## config.mk

```make
export PLATFORM = ihp-sg13g2
export DESIGN_NAME = rr_arbiter_4
export DESIGN_NICKNAME = d
export VERILOG_FILES = /design/src/rtl/rr_arbiter_4.sv
export SDC_FILE = /design/constraint.sdc
export NUM_CORES = 1
export LEC_CHECK = 0
export ABC_AREA = 1
export BUFFER_PORTS_ARGS = -buffer_cell sg13g2_buf_2
export CORE_MARGIN = 25
export CORE_UTILIZATION = 46
export CTS_CLUSTER_SIZE = 6
export DETAILED_ROUTE_END_ITERATION = 8
export GPL_TIMING_DRIVEN = 1
export SETUP_SLACK_MARGIN = 0.3
export SYNTH_ARGS = -nofsm -noshare
export SYNTH_HDL_FRONTEND = slang
export SYNTH_SLANG_ARGS = --single-unit
```

## constraint.sdc

```tcl
create_clock -name clk -period 1.7 [get_ports clk]
set_clock_uncertainty 0.1 [all_clocks]
set_input_delay 0.34 -clock clk [delete_from_list [all_inputs] [get_ports clk]]
set_output_delay 0.34 -clock clk [all_outputs]
set_load 0.01 [all_outputs]
```

## src/rtl/rr_arbiter_4.sv

```systemverilog
// Round-robin arbiter for 4 requesters with a bounded hold time per grant.
// Grant, encoded index and valid flag are all registered.
module rr_arbiter_4 #(
  parameter int HOLD_MAX = 8
) (
  input  logic       clk,
  input  logic       rst,
  input  logic [3:0] req,
  output logic [3:0] gnt,
  output logic [1:0] gnt_idx,
  output logic       gnt_valid
);

  localparam int CW = (HOLD_MAX > 1) ? $clog2(HOLD_MAX) : 1;
  localparam logic [CW-1:0] HOLD_LAST = CW'(HOLD_MAX - 1);

  typedef enum logic {IDLE, GRANT} state_t;

  state_t        state;
  logic [1:0]    ptr;
  logic [CW-1:0] hold_cnt;

  // First requester found scanning from start upward, wrapping mod 4.
  function automatic logic [2:0] arbitrate(input logic [3:0] r, input logic [1:0] start);
    logic [1:0] idx;
    logic       found;
    logic [1:0] win;
    found = 1'b0;
    win   = 2'd0;
    for (int k = 0; k < 4; k++) begin
      idx = start + 2'(k);
      if (!found && r[idx]) begin
        found = 1'b1;
        win   = idx;
      end
    end
    return {found, win};
  endfunction

  logic [2:0] arb_idle;
  logic [1:0] rel_ptr;
  logic [2:0] arb_rel;
  logic       keep;

  always_comb begin
    arb_idle = arbitrate(req, ptr);
    rel_ptr  = gnt_idx + 2'd1;
    arb_rel  = arbitrate(req, rel_ptr);
    keep     = req[gnt_idx] && (hold_cnt != HOLD_LAST);
  end

  always_ff @(posedge clk) begin
    if (rst) begin
      state     <= IDLE;
      ptr       <= 2'd0;
      hold_cnt  <= '0;
      gnt       <= 4'b0000;
      gnt_idx   <= 2'd0;
      gnt_valid <= 1'b0;
    end else begin
      case (state)
        IDLE: begin
          if (arb_idle[2]) begin
            gnt       <= 4'b0001 << arb_idle[1:0];
            gnt_idx   <= arb_idle[1:0];
            gnt_valid <= 1'b1;
            hold_cnt  <= '0;
            state     <= GRANT;
          end
        end
        GRANT: begin
          if (keep) begin
            hold_cnt <= hold_cnt + 1'b1;
          end else begin
            // Release: the old holder becomes lowest priority, re-arbitrate with no bubble.
            ptr      <= rel_ptr;
            hold_cnt <= '0;
            if (arb_rel[2]) begin
              gnt       <= 4'b0001 << arb_rel[1:0];
              gnt_idx   <= arb_rel[1:0];
              gnt_valid <= 1'b1;
            end else begin
              gnt       <= 4'b0000;
              gnt_idx   <= 2'd0;
              gnt_valid <= 1'b0;
              state     <= IDLE;
            end
          end
        end
        default: state <= IDLE;
      endcase
    end
  end

endmodule

```

## After elaboration in Yosys (flattened, before gate mapping)

Index checks and enable logic that the tools add are counted.

- Bits of input ports: 6
- Word-level logic and storage cells: 97
- Bits in registers: 13
- Output and inout bits: 7

- Eq/ne operators: 3
- Shift-type cells: 2
- Bitwise operators: 2
- Muxes and demuxes: 52
- $lt $le $gt $ge: 9
- Add/sub/neg operators: 8
- Reductions and logical operators: 15

Operator list:

| operator | number |
|---|---|
| 2-bit by 3-bit less-than comparator with 1-bit output, second input constant | 9 |
| 1-bit 2-to-1 mux | 22 |
| 2-bit 2-to-1 mux | 11 |
| 1-bit binary-select mux with 2-bit select | 9 |
| 4-bit 2-to-1 mux | 3 |
| 2-bit adder, second input constant | 4 |
| 4-bit case mux with 2 select lines | 1 |
| 1-bit by 2-bit left shift with 4-bit output, first input constant | 2 |
| 1-bit logical AND | 7 |
| 2-bit by 1-bit adder with 2-bit output, second input constant | 3 |
| 1-bit zero test | 6 |
| 3-bit 2-to-1 mux | 2 |
| 3-bit case mux with 2 select lines | 1 |
| 2-bit inequality test, second input constant | 2 |
| 1-bit case mux with 2 select lines | 2 |
| 2-bit case mux with 2 select lines | 1 |
| 2-bit AND reduction | 2 |
| 3-bit by 1-bit adder with 3-bit output, second input constant | 1 |
| 3-bit inequality test, second input constant | 1 |
| 1-bit NOT | 2 |

## Depth between registers and ports, before layout

Gate-level depths: netlist (run 1).

- Depth after elaboration: 17
- Mapped depth: 14
- Mapped depth without buffers: 13

## Worst setup path after synthesis (run 1)

No wires, ideal clock.

- Path kind: flip-flop to flip-flop
- Start point: reg gnt_idx[0]
- End point: reg gnt[1]
- Required time: 1.477 ns
- Stages on the path, launching flop included: 12
- Library setup time: 0.123 ns
- Slack: 0.399 ns
- Arrival time: 1.078 ns
- Path through: dfrbpq_1 buf_16 inv_8 nand2_2 nand2_2 o21ai_1 inv_2 o21ai_1 nor2_2 nor2_2 nor2b_1 a21oi_1

- Cells in the longest elaborated chain, start to end: 17
- Elaborated cells between the ends (all ways): 35
- Classes of those cells: add/sub (4); eq/ne (1); shift (1); mux (21); reduce/logical (8)

RTL lines:

| element | RTL line | text |
|---|---|---|
| start, declared | 10 | `output logic [1:0] gnt_idx,` |
| start signal, assigned | 65 | `gnt_idx <= arb_idle[1:0];` |
| start signal, assigned | 80 | `gnt_idx <= arb_rel[1:0];` |
| parallel branches: the longest is 17 deep, another holds 2-bit by 1-bit adder with 2-bit output | n/a |  |
| end signal, assigned | 64 | `gnt <= 4'b0001 << arb_idle[1:0];` |
| end signal, assigned | 79 | `gnt <= 4'b0001 << arb_rel[1:0];` |
| end, declared | 9 | `output logic [3:0] gnt,` |

Several ways; the timed one is not identified. The select of a mux whose other input is x is not followed.
A chain may end at the register's enable or synchronous reset.

## Worst setup path after layout (run 1)

Ends and elaborated chain as after synthesis.

==> results.sh, run 1 <==
export IMPL_cts_inserted_buffers=3
export IMPL_synth_yosys_seq_area_share=0.308
export IMPL_worstSetupStartpointType="register"
export IMPL_place_gp_congestion=0.464
export IMPL_setup_viol=0
export IMPL_layout_nets=234
export IMPL_cts_max_path_buffers=2
export IMPL_slew_violations=0
export IMPL_run_status="complete, no violations"
export IMPL_floorplan_core_area_mm2=0.00426
export IMPL_floorplan_die_height_um=117
export IMPL_relSlewSlack=0.905
export IMPL_cp_data_arrival_time_ns=1.40
export IMPL_dpl_hpwl_mm=3.12
export IMPL_final_min_period_over_clock_period=0.844
export IMPL_io_pins=13
export IMPL_cts_sink_count=13
export IMPL_most_numerous_cell_types_in_the_synthesized_netlist="sg13g2_nand2_1 (50), sg13g2_nor2_1 (33), sg13g2_inv_1 (18), sg13g2_dfrbpq_1 (13), sg13g2_o21ai_1 (13)"
export IMPL_clk_latency_ns=0.17
export IMPL_cts_hold_fix_buffers=0
export IMPL_detail_route_antenna_nets=0
export IMPL_tightest_hold_margin_ns=0.210
export IMPL_hold_viol=0
export IMPL_syn_area_mm2=0.00207
export IMPL_setup_tns_final_ns=0
export IMPL_final_design_area_no_fill_mm2=0.00257
export IMPL_gr_usage_all_layers=0.0400
export IMPL_nWellTaps=0
export IMPL_cts_htree_levels=1
export IMPL_largest_net_degree_at_the_start_of_global_routing=9
export IMPL_drtPass1Iterations=4
export IMPL_number_of_distinct_library_cells_after_synthesis=26
export IMPL_chipWidth_um=117
export IMPL_grt_first_pass_wirelength_mm=6.52
export IMPL_placed_instance_area_mm2=0.00222
export IMPL_grt_setup_unrepaired="true"
export IMPL_synthCells=182
export IMPL_num_rows=17
export IMPL_detail_route_iter0_violations=48
export IMPL_yosys_reg_bits=13
export IMPL_p_leak_nw=116
export IMPL_totalWireLength_mm=4.20
export IMPL_dominantRegCellSynth="sg13g2_dfrbpq_1"
export IMPL_placement_io_buffers=12
export IMPL_gr_total_overflow=0
export IMPL_worst_path_max_fanout=8
export IMPL_ys_warnings_count=1
export IMPL_via_count=1184
export IMPL_wire_per_inst_um=18.5
export IMPL_library_cell_with_the_highest_instance_count_after_synthesis="sg13g2_nand2_1"
export IMPL_vias_in_the_first_global_route=1160
export IMPL_max_slew_worst_pin_slew_ns=0.238
export IMPL_fin_cells=227
export IMPL_maxClockFrequency_ghz=0.697
export IMPL_synth_area_per_cell_um2=11.4
export IMPL_antenna_found_initial=0
export IMPL_cap_violations=0
export IMPL_critical_path_required_ns=1.66
export IMPL_power_density_mw_per_mm2=656
export IMPL_layout_min_cycle_time_ns=1.44
export IMPL_cts_clk_slew_worst_paths_ns=0.07
export IMPL_fanout_violations=0
export IMPL_netlist_top_cell_by_area="sg13g2_dfrbpq_1"
export IMPL_die_area_mm2=0.0137
export IMPL_leading_cell_types_by_total_area_after_synthesis="sg13g2_dfrbpq_1 (31%), sg13g2_nand2_1 (18%), sg13g2_nor2_1 (12%), sg13g2_o21ai_1 (5.7%), sg13g2_inv_1 (4.7%)"
export IMPL_peakVddDrop_mv=6.93
export IMPL_initial_utilization=0.486
export IMPL_crit_type="reg -> reg"
export IMPL_placedCellCount=207
export IMPL_critical_path_endpoint_type="register"
export IMPL_antennaDiodeCount=0
export IMPL_layout_drive_gt1_share=0.317
export IMPL_layout_area_overhead_vs_synth_pct=24.0
export IMPL_synth_top_cell_area_share=0.308
export IMPL_clock_tree_root_cell="sg13g2_buf_2"
export IMPL_tritoncts_clock_tree="built"
export IMPL_drt_vias_per_instance=5.22
export IMPL_worstHoldPathType="in -> reg"
export IMPL_remaining_drc_errors=0
==> cell usage in the layout (no fill, tap or decap) <==
| cell type | n |
|---|---|
| sg13g2_buf_1 | 17 |
| sg13g2_nor2_1 | 24 |
| sg13g2_nor3_2 | 2 |
| sg13g2_inv_2 | 2 |
| sg13g2_nand2_2 | 22 |
| sg13g2_inv_4 | 2 |
| sg13g2_o21ai_1 | 13 |
| sg13g2_inv_8 | 1 |
| sg13g2_buf_8 | 3 |
| sg13g2_nor3_1 | 1 |
| sg13g2_nor4_2 | 1 |
| sg13g2_xnor2_1 | 2 |
| sg13g2_nand4_1 | 2 |
| sg13g2_a21oi_2 | 3 |
| sg13g2_nor2b_1 | 2 |
| sg13g2_buf_2 | 15 |
| sg13g2_dfrbpq_1 | 9 |
| sg13g2_nand2b_1 | 4 |
| sg13g2_a21oi_1 | 7 |
| sg13g2_xor2_1 | 2 |
| sg13g2_buf_4 | 1 |
| sg13g2_nor2_2 | 13 |
| sg13g2_nand3_1 | 8 |
| sg13g2_nand2_1 | 34 |
| sg13g2_nor2b_2 | 3 |
| sg13g2_dfrbpq_2 | 4 |
| sg13g2_tiehi | 13 |
| sg13g2_inv_1 | 17 |
==> through the flow <==
| stage | setup WS [ns] | power, mW | utilization |
|---|---|---|---|
| 3_5_place_dp | 0.160 | 1.35 | 0.521 |
| 5_1_grt | 0.147 | 1.82 | 0.603 |
| 2_1_floorplan | 0.399 | 1.20 | - |
| 3_3_place_gp | 0.178 | 1.34 | 0.521 |
| 4_1_cts | 0.288 | 1.47 | 0.538 |
| 6_report | 0.265 | 1.68 | 0.603 |
==> sequential cells by signal (all words and copies together), names as in the netlist <==
| register | flops |
|---|---|
| gnt | 4 |
| gnt_idx | 2 |
| gnt_valid | 1 |
| hold_cnt | 3 |
| ptr | 2 |
| state | 1 |
==> critical path, stage by stage, from the launching register on <==
cell and delay (ns):
sg13g2_dfrbpq_2 0.31, sg13g2_inv_8 0.06, sg13g2_nand2_2 0.03, sg13g2_nand2_2 0.05, sg13g2_o21ai_1 0.22, sg13g2_inv_2 0.06, sg13g2_o21ai_1 0.07, sg13g2_nor2_2 0.10
sg13g2_nor2_2 0.07, sg13g2_buf_8 0.09, sg13g2_nor2b_2 0.10, sg13g2_a21oi_2 0.06
==> logic make-up (layout without fill, tap and decap cells) <==
logic type | after synthesis | after routing | synth area share
flops | 13 | 13 | 0.308
compound gates | 23 | 23 | 0.104
other cells | 1 | 13 | 0.00351
buf+inv | 25 | 58 | 0.104
xor+xnor | 4 | 4 | 0.0281
simple gates | 116 | 116 | 0.453
==> path summary, 6_finish.rpt <==
path                                start                     end  slack (ns)  depth (start not counted)
setup / recovery  gnt_idx[0]$_SDFFE_PP0P_     gnt[1]$_SDFFE_PP0P_        0.26                         11
hold / removal                        rst        state$_SDFF_PP0_        0.21                          2
hold reg to reg    gnt_valid$_SDFFE_PP0P_  gnt_valid$_SDFFE_PP0P_        0.22                          2
setup reg to reg  gnt_idx[0]$_SDFFE_PP0P_     gnt[1]$_SDFFE_PP0P_        0.26                         11
==> final cells by class <==
cell class | count | area (um^2)
Clock buffer | 3 | 27.2
Tie cell | 13 | 94.3
Fill cell | 254 | 1690
Clock inverter | 1 | 5.44
Sequential cell | 13 | 644
Timing Repair Buffer | 33 | 318
Inverter | 21 | 142
Multi-Input combinational cell | 143 | 1340
==> layer usage <==
metal,GRT usage,vias up,wire length [um]
Metal3,0.0614,24,1600
Metal5,0,-,0
Metal4,0,0,166
Metal2,0.104,507,2430
Metal1,-,653,-
==> where the power goes <==
part	switching, mW	internal [mW]
Combinational	0.552	0.420
Clock	0.0586	0.0372
Sequential	0.0776	0.537
Total	0.688	0.995
==> repair_timing <==
| item | CTS | global route |
|---|---|---|
| endpoints found under the setup margin | 8 | 10 |
| cloned | 0 | 0 |
| pin swaps | 2 | 18 |
| gates resized for setup | 3 | 40 |
| setup buffers | 2 | 14 |
Note: power is estimated with default switching activity, not from simulation.
==> inputs of run 2 (changes only) <==
Settings changed: PLACE_DENSITY set to 0.67.
Clock period 1.7 ns to 1.25 ns, I/O delays scaled along.
==> run 2 against run 1 <==
The run now ends with setup timing unresolved. Non-clock buffer count grew 36. Cell area up 14%. Register-to-register slack worse by 0.45 ns. Flip-flop and latch count unchanged. Worst setup slack got worse by 0.45 ns. Sequential power up 35%. Fmax fell by 0.19%. Global-route usage grew 0.80 points. Clock power grew 44%. Sequential share of layout area shrank 3.1 points. Routed wire length up 13%.
==> results.sh, run 2 (synthesis gave the netlist of run 1 again) <==
export IMPL_largest_register_ffs=4
export IMPL_maxClockFrequency_ghz=0.695
export IMPL_reg_top3="gnt x4, hold_cnt x3"
export IMPL_worstSetupStartpointType="register"
export IMPL_grt_setup_unrepaired="true"
export IMPL_detail_route_iter0_violations=101
export IMPL_antennaDiodeCount=0
export IMPL_placement_io_buffers=12
export IMPL_dpl_hpwl_mm=3.37
export IMPL_floorplan_core_area_mm2=0.00426
export IMPL_totalWireLength_mm=4.76
export IMPL_slew_violations=0
export IMPL_peakVddDrop_mv=12.0
export IMPL_critical_path_required_ns=1.21
export IMPL_cap_violations=0
export IMPL_fin_util=0.687
export IMPL_power_total_mw=2.63
export IMPL_p_leak_nw=99.8
export IMPL_tightest_hold_margin_ns=0.105
export IMPL_power_density_mw_per_mm2=898
export IMPL_layout_drive_gt1_share=0.327
export IMPL_cts_max_path_buffers=2
export IMPL_clock_tree_root_cell="sg13g2_buf_2"
export IMPL_cts_inserted_buffers=3
export IMPL_detail_route_antenna_nets=0
export IMPL_largest_net_degree_at_the_start_of_global_routing=9
export IMPL_die_area_mm2=0.0137
export IMPL_crit_type="reg -> reg"
export IMPL_cts_clk_slew_worst_paths_ns=0.08
export IMPL_gr_total_overflow=0
export IMPL_worst_path_max_fanout=8
export IMPL_via_count=1352
export IMPL_post_route_worst_setup_slack_ns=-0.188
export IMPL_setup_viol=12
export IMPL_gr_usage_all_layers=0.0480
export IMPL_cts_sink_count=13
export IMPL_layout_nets=270
export IMPL_cp_data_arrival_time_ns=1.39
export IMPL_tritoncts_clock_tree="built"
export IMPL_vias_in_the_first_global_route=1326
export IMPL_run_status="complete, but fails checks"
export IMPL_chipWidth_um=117
export IMPL_num_rows=17
export IMPL_fillers=235
export IMPL_place_gp_congestion=0.453
export IMPL_failed_checks="setup timing"
export IMPL_largest_register="gnt"
export IMPL_drt_vias_per_instance=5.14
export IMPL_antenna_found_initial=0
export IMPL_drtPass1Iterations=4
export IMPL_critical_path_endpoint_type="register"
export IMPL_relSlewSlack=0.938
export IMPL_grt_first_pass_wirelength_mm=7.61
export IMPL_initial_utilization=0.486
export IMPL_max_slew_worst_pin_slew_ns=0.155
export IMPL_hold_viol=0
export IMPL_nWellTaps=0
export IMPL_wire_per_inst_um=18.1
export IMPL_worstHoldPathType="in -> reg"
export IMPL_clk_latency_ns=0.18
export IMPL_layout_area_overhead_vs_synth_pct=41.4
export IMPL_layout_min_cycle_time_ns=1.44
export IMPL_layout_commonest_cell="sg13g2_buf_1"
export IMPL_remaining_drc_errors=0
export IMPL_layout_common_cells="sg13g2_buf_1 (42), sg13g2_nand2_1 (38), sg13g2_buf_2 (21), sg13g2_nor2_1 (19)"
export IMPL_fanout_violations=0
export IMPL_cts_htree_levels=1
export IMPL_final_min_period_over_clock_period=1.15
export IMPL_floorplan_die_height_um=117
export IMPL_io_pins=13
==> run 2: power by group <==
part	switching [mW]	internal, mW
Clock	0.0869	0.0508
Combinational	0.863	0.798
Sequential	0.100	0.727
Total	1.05	1.58
==> run 2: what timing repair did <==
item | in CTS | in global routing
hold buffers | 0 | 0
pin swaps | 13 | 9
setup buffers | 11 | 8
resized for setup | 25 | 32
endpoints found under the setup margin | 15 | 15
==> run 2: area by class of cell <==
class | count | area [um^2] | area share
Clock inverter | 1 | 5.44 | 0.00186
Tie cell | 13 | 94.3 | 0.0323
Sequential cell | 13 | 642 | 0.220
Timing Repair Buffer | 69 | 671 | 0.230
Clock buffer | 3 | 27.2 | 0.00931
Inverter | 21 | 142 | 0.0484
Multi-Input combinational cell | 143 | 1340 | 0.459
==> run 2: per-stage QoR <==
step	area, um^2	setup slack [ns]	TNS, ns	cells
2_1_floorplan	2160	-0.0199	-0.0260	194
3_5_place_dp	2470	-0.161	-1.37	240
3_3_place_gp	2470	-0.137	-0.980	240
6_report	2920	-0.188	-1.47	263
5_1_grt	2920	-0.304	-2.93	263
4_1_cts	2670	-0.114	-0.872	255
==> run 2: worst paths after layout <==
path                                 from                      end  slack [ns]  cells past startpoint
hold / removal                        rst         state$_SDFF_PP0_        0.11                      2
hold reg to reg       gnt[0]$_SDFFE_PP0P_      gnt[0]$_SDFFE_PP0P_        0.21                      2
setup / recovery  gnt_idx[0]$_SDFFE_PP0P_  gnt_idx[1]$_SDFFE_PP0P_       -0.19                     11
setup reg to reg  gnt_idx[0]$_SDFFE_PP0P_  gnt_idx[1]$_SDFFE_PP0P_       -0.19                     11
==> run 2: worst max-delay path, cell delays in order, from the launching register on <==
cell and delay [ns]:
sg13g2_dfrbpq_2 0.30, sg13g2_inv_8 0.05, sg13g2_nand2_2 0.03, sg13g2_nand2_2 0.06, sg13g2_o21ai_1 0.15, sg13g2_inv_2 0.06, sg13g2_o21ai_1 0.07, sg13g2_nor2_2 0.08
sg13g2_nor2_2 0.14, sg13g2_buf_1 0.11, sg13g2_o21ai_1 0.08, sg13g2_a21oi_1 0.09
==> run 2: routing by layer <==
metal	vias to the layer above	GRT usage	routed length [um]
Metal5	-	0	0
Metal4	0	0	203
Metal3	38	0.0655	1700
Metal2	590	0.135	2860
Metal1	724	-	-
==> inputs of run 3 (changes only) <==
Settings changed: CORE_AREA set to 25 25 88 91, CORE_MARGIN 25 to not set, CORE_UTILIZATION 46 to not set, DIE_AREA set to 0 0 113 116, PLACE_DENSITY 0.67 to 0.76.
==> run 3 against run 2 <==
Combinational power shrank 3%. Non-clock buffer count grew 1. The flow still finishes with violations (setup timing). Largest cell class unchanged. Via count grew 3.3%. First-iteration DRC count shrank 0.99%. Sequential power shrank 3.0%. Critical path type unchanged. Sequential share of layout area grew 0.52 points.
==> results.sh, run 3 (synthesis gave the netlist of run 1 again) <==
export IMPL_via_count=1396
export IMPL_drt_vias_per_instance=5.29
export IMPL_layout_common_cells="sg13g2_buf_1 (47), sg13g2_nand2_1 (33), sg13g2_nand2_2 (23), sg13g2_buf_2 (21), sg13g2_nor2_1 (19)"
export IMPL_layout_drive_gt1_share=0.303
export IMPL_fin_cells=264
export IMPL_p_leak_nw=89.2
export IMPL_worst_path_max_fanout=6
export IMPL_post_route_worst_setup_slack_ns=-0.162
export IMPL_failed_checks="setup timing"
export IMPL_critPathTopFamily="simple AND/OR/NAND/NOR gates"
export IMPL_cts_clk_slew_worst_paths_ns=0.07
export IMPL_remaining_drc_errors=0
export IMPL_cap_violations=0
export IMPL_maxClockFrequency_ghz=0.708
export IMPL_detail_route_iter0_violations=100
export IMPL_largest_register_ffs=4
export IMPL_crit_type="reg -> reg"
export IMPL_cp_data_arrival_time_ns=1.37
export IMPL_placedCellCount=241
export IMPL_critical_path_max_stage_delay_ns=0.23
export IMPL_gr_usage_all_layers=0.0488
export IMPL_nWellTaps=0
export IMPL_final_min_period_over_clock_period=1.13
export IMPL_vias_in_the_first_global_route=1325
export IMPL_dpl_hpwl_mm=3.34
export IMPL_grt_setup_unrepaired="true"
export IMPL_layout_commonest_cell="sg13g2_buf_1"
export IMPL_reg_top3="gnt x4, hold_cnt x3"
export IMPL_num_rows=17
export IMPL_placement_io_buffers=12
export IMPL_layout_min_cycle_time_ns=1.41
export IMPL_hold_viol=0
export IMPL_cts_sink_count=13
export IMPL_cts_hold_fix_buffers=0
export IMPL_drtPass1Iterations=4
export IMPL_wire_per_inst_um=17.5
export IMPL_worstHoldPathType="in -> reg"
export IMPL_critical_path_n_buffers_inverters=2
export IMPL_setup_viol=12
export IMPL_place_gp_congestion=0.465
export IMPL_setup_tns_final_ns=-1.25
export IMPL_floorplan_core_area_mm2=0.00401
export IMPL_run_status="complete, but fails checks"
export IMPL_cts_inserted_buffers=3
export IMPL_chipWidth_um=113
export IMPL_antenna_found_initial=0
export IMPL_die_area_mm2=0.0131
export IMPL_detail_route_antenna_nets=0
export IMPL_crit_path_top_delay_cell="sg13g2_dfrbpq_2"
export IMPL_clk_latency_ns=0.17
export IMPL_fanout_violations=0
export IMPL_cts_max_path_buffers=2
export IMPL_largest_register="gnt"
export IMPL_antennaDiodeCount=0
export IMPL_peakVddDrop_mv=11.9
export IMPL_critical_path_endpoint_type="register"
export IMPL_crit_path_frequent_cell="sg13g2_nand2_1"
export IMPL_worstSetupStartpointType="register"
export IMPL_totalWireLength_mm=4.61
export IMPL_gr_total_overflow=0
export IMPL_power_density_mw_per_mm2=890
export IMPL_max_slew_worst_pin_slew_ns=0.172
export IMPL_power_total_mw=2.54
export IMPL_initial_utilization=0.516
export IMPL_critical_path_required_ns=1.21
export IMPL_tritoncts_clock_tree="built"
export IMPL_layout_area_overhead_vs_synth_pct=38.2
export IMPL_cts_htree_levels=1
export IMPL_floorplan_die_height_um=116
export IMPL_relSlewSlack=0.932
export IMPL_io_pins=13
export IMPL_clock_tree_root_cell="sg13g2_buf_2"
export IMPL_grt_first_pass_wirelength_mm=7.60
export IMPL_sequence_of_cells_on_the_critical_path="buf_8, nand2_1, nand2_1, nor2_1, nor2_2, nand2_1, nand3_1, nand3_1, buf_4, nand2_2, nor2_2, nand2_1, nand2_1"
export IMPL_slew_violations=0
export IMPL_largest_net_degree_at_the_start_of_global_routing=9
export IMPL_layout_nets=271
run 3: path summary, 6_finish.rpt:
path                            depth (start not counted)                   to                 from  slack [ns]
worst min-delay path                                    2     state$_SDFF_PP0_                  rst        0.11
worst max-delay path                                   13  gnt[0]$_SDFFE_PP0P_  ptr[0]$_SDFFE_PP0P_       -0.16
worst max register to register                         13  gnt[0]$_SDFFE_PP0P_  ptr[0]$_SDFFE_PP0P_       -0.16
worst min register to register                          2  gnt[0]$_SDFFE_PP0P_  gnt[0]$_SDFFE_PP0P_        0.21
run 3: per-stage QoR:
step | area (um^2) | hold slack [ns] | worst slack (ns) | utilization
2_1_floorplan | 2160 | 0.170 | -0.0199 | -
6_report | 2860 | 0.107 | -0.162 | 0.713
3_3_place_gp | 2490 | 0.194 | -0.120 | 0.621
4_1_cts | 2720 | 0.106 | -0.0979 | 0.677
3_5_place_dp | 2490 | 0.195 | -0.186 | 0.621
5_1_grt | 2860 | 0.0994 | -0.253 | 0.713
run 3: where the power goes:
part / internal (mW) / switching, mW
registers: 0.728 / 0.0755
clock network: 0.0506 / 0.0807
logic: 0.734 / 0.875
total: 1.51 / 1.03
run 3: timing repair:
item,4_1_cts,5_1_grt
pin swaps,14,10
resized for setup,25,19
setup buffers,10,9
setup endpoints to repair,15,15
run 3: area by class of cell:
class / count / area [um^2]
clock buffer: 3 / 27.2
inverter: 21 / 136
sequential: 13 / 642
multi-input combinational: 143 / 1340
tie: 13 / 94.3
timing repair buffer: 70 / 613
fill: 209 / 1150
clock inverter: 1 / 5.44
run 3: routing by layer:
layer | share of wire | track usage | wire length (um)
Metal2 | 0.57 | 0.138 | 2640
Metal3 | 0.36 | 0.0649 | 1650
Metal4 | 0.070 | 0 | 321
Metal5 | 0 | 0 | 0
run 3: worst reg2reg max path: stages (launching register included):
cell and delay [ns]:
sg13g2_dfrbpq_2 0.23, sg13g2_buf_8 0.09, sg13g2_nand2_1 0.04, sg13g2_nand2_1 0.08, sg13g2_nor2_1 0.12, sg13g2_nor2_2 0.06, sg13g2_nand2_1 0.05, sg13g2_nand3_1 0.12
sg13g2_nand3_1 0.08, sg13g2_buf_4 0.11, sg13g2_nand2_2 0.08, sg13g2_nor2_2 0.05, sg13g2_nand2_1 0.05, sg13g2_nand2_1 0.04
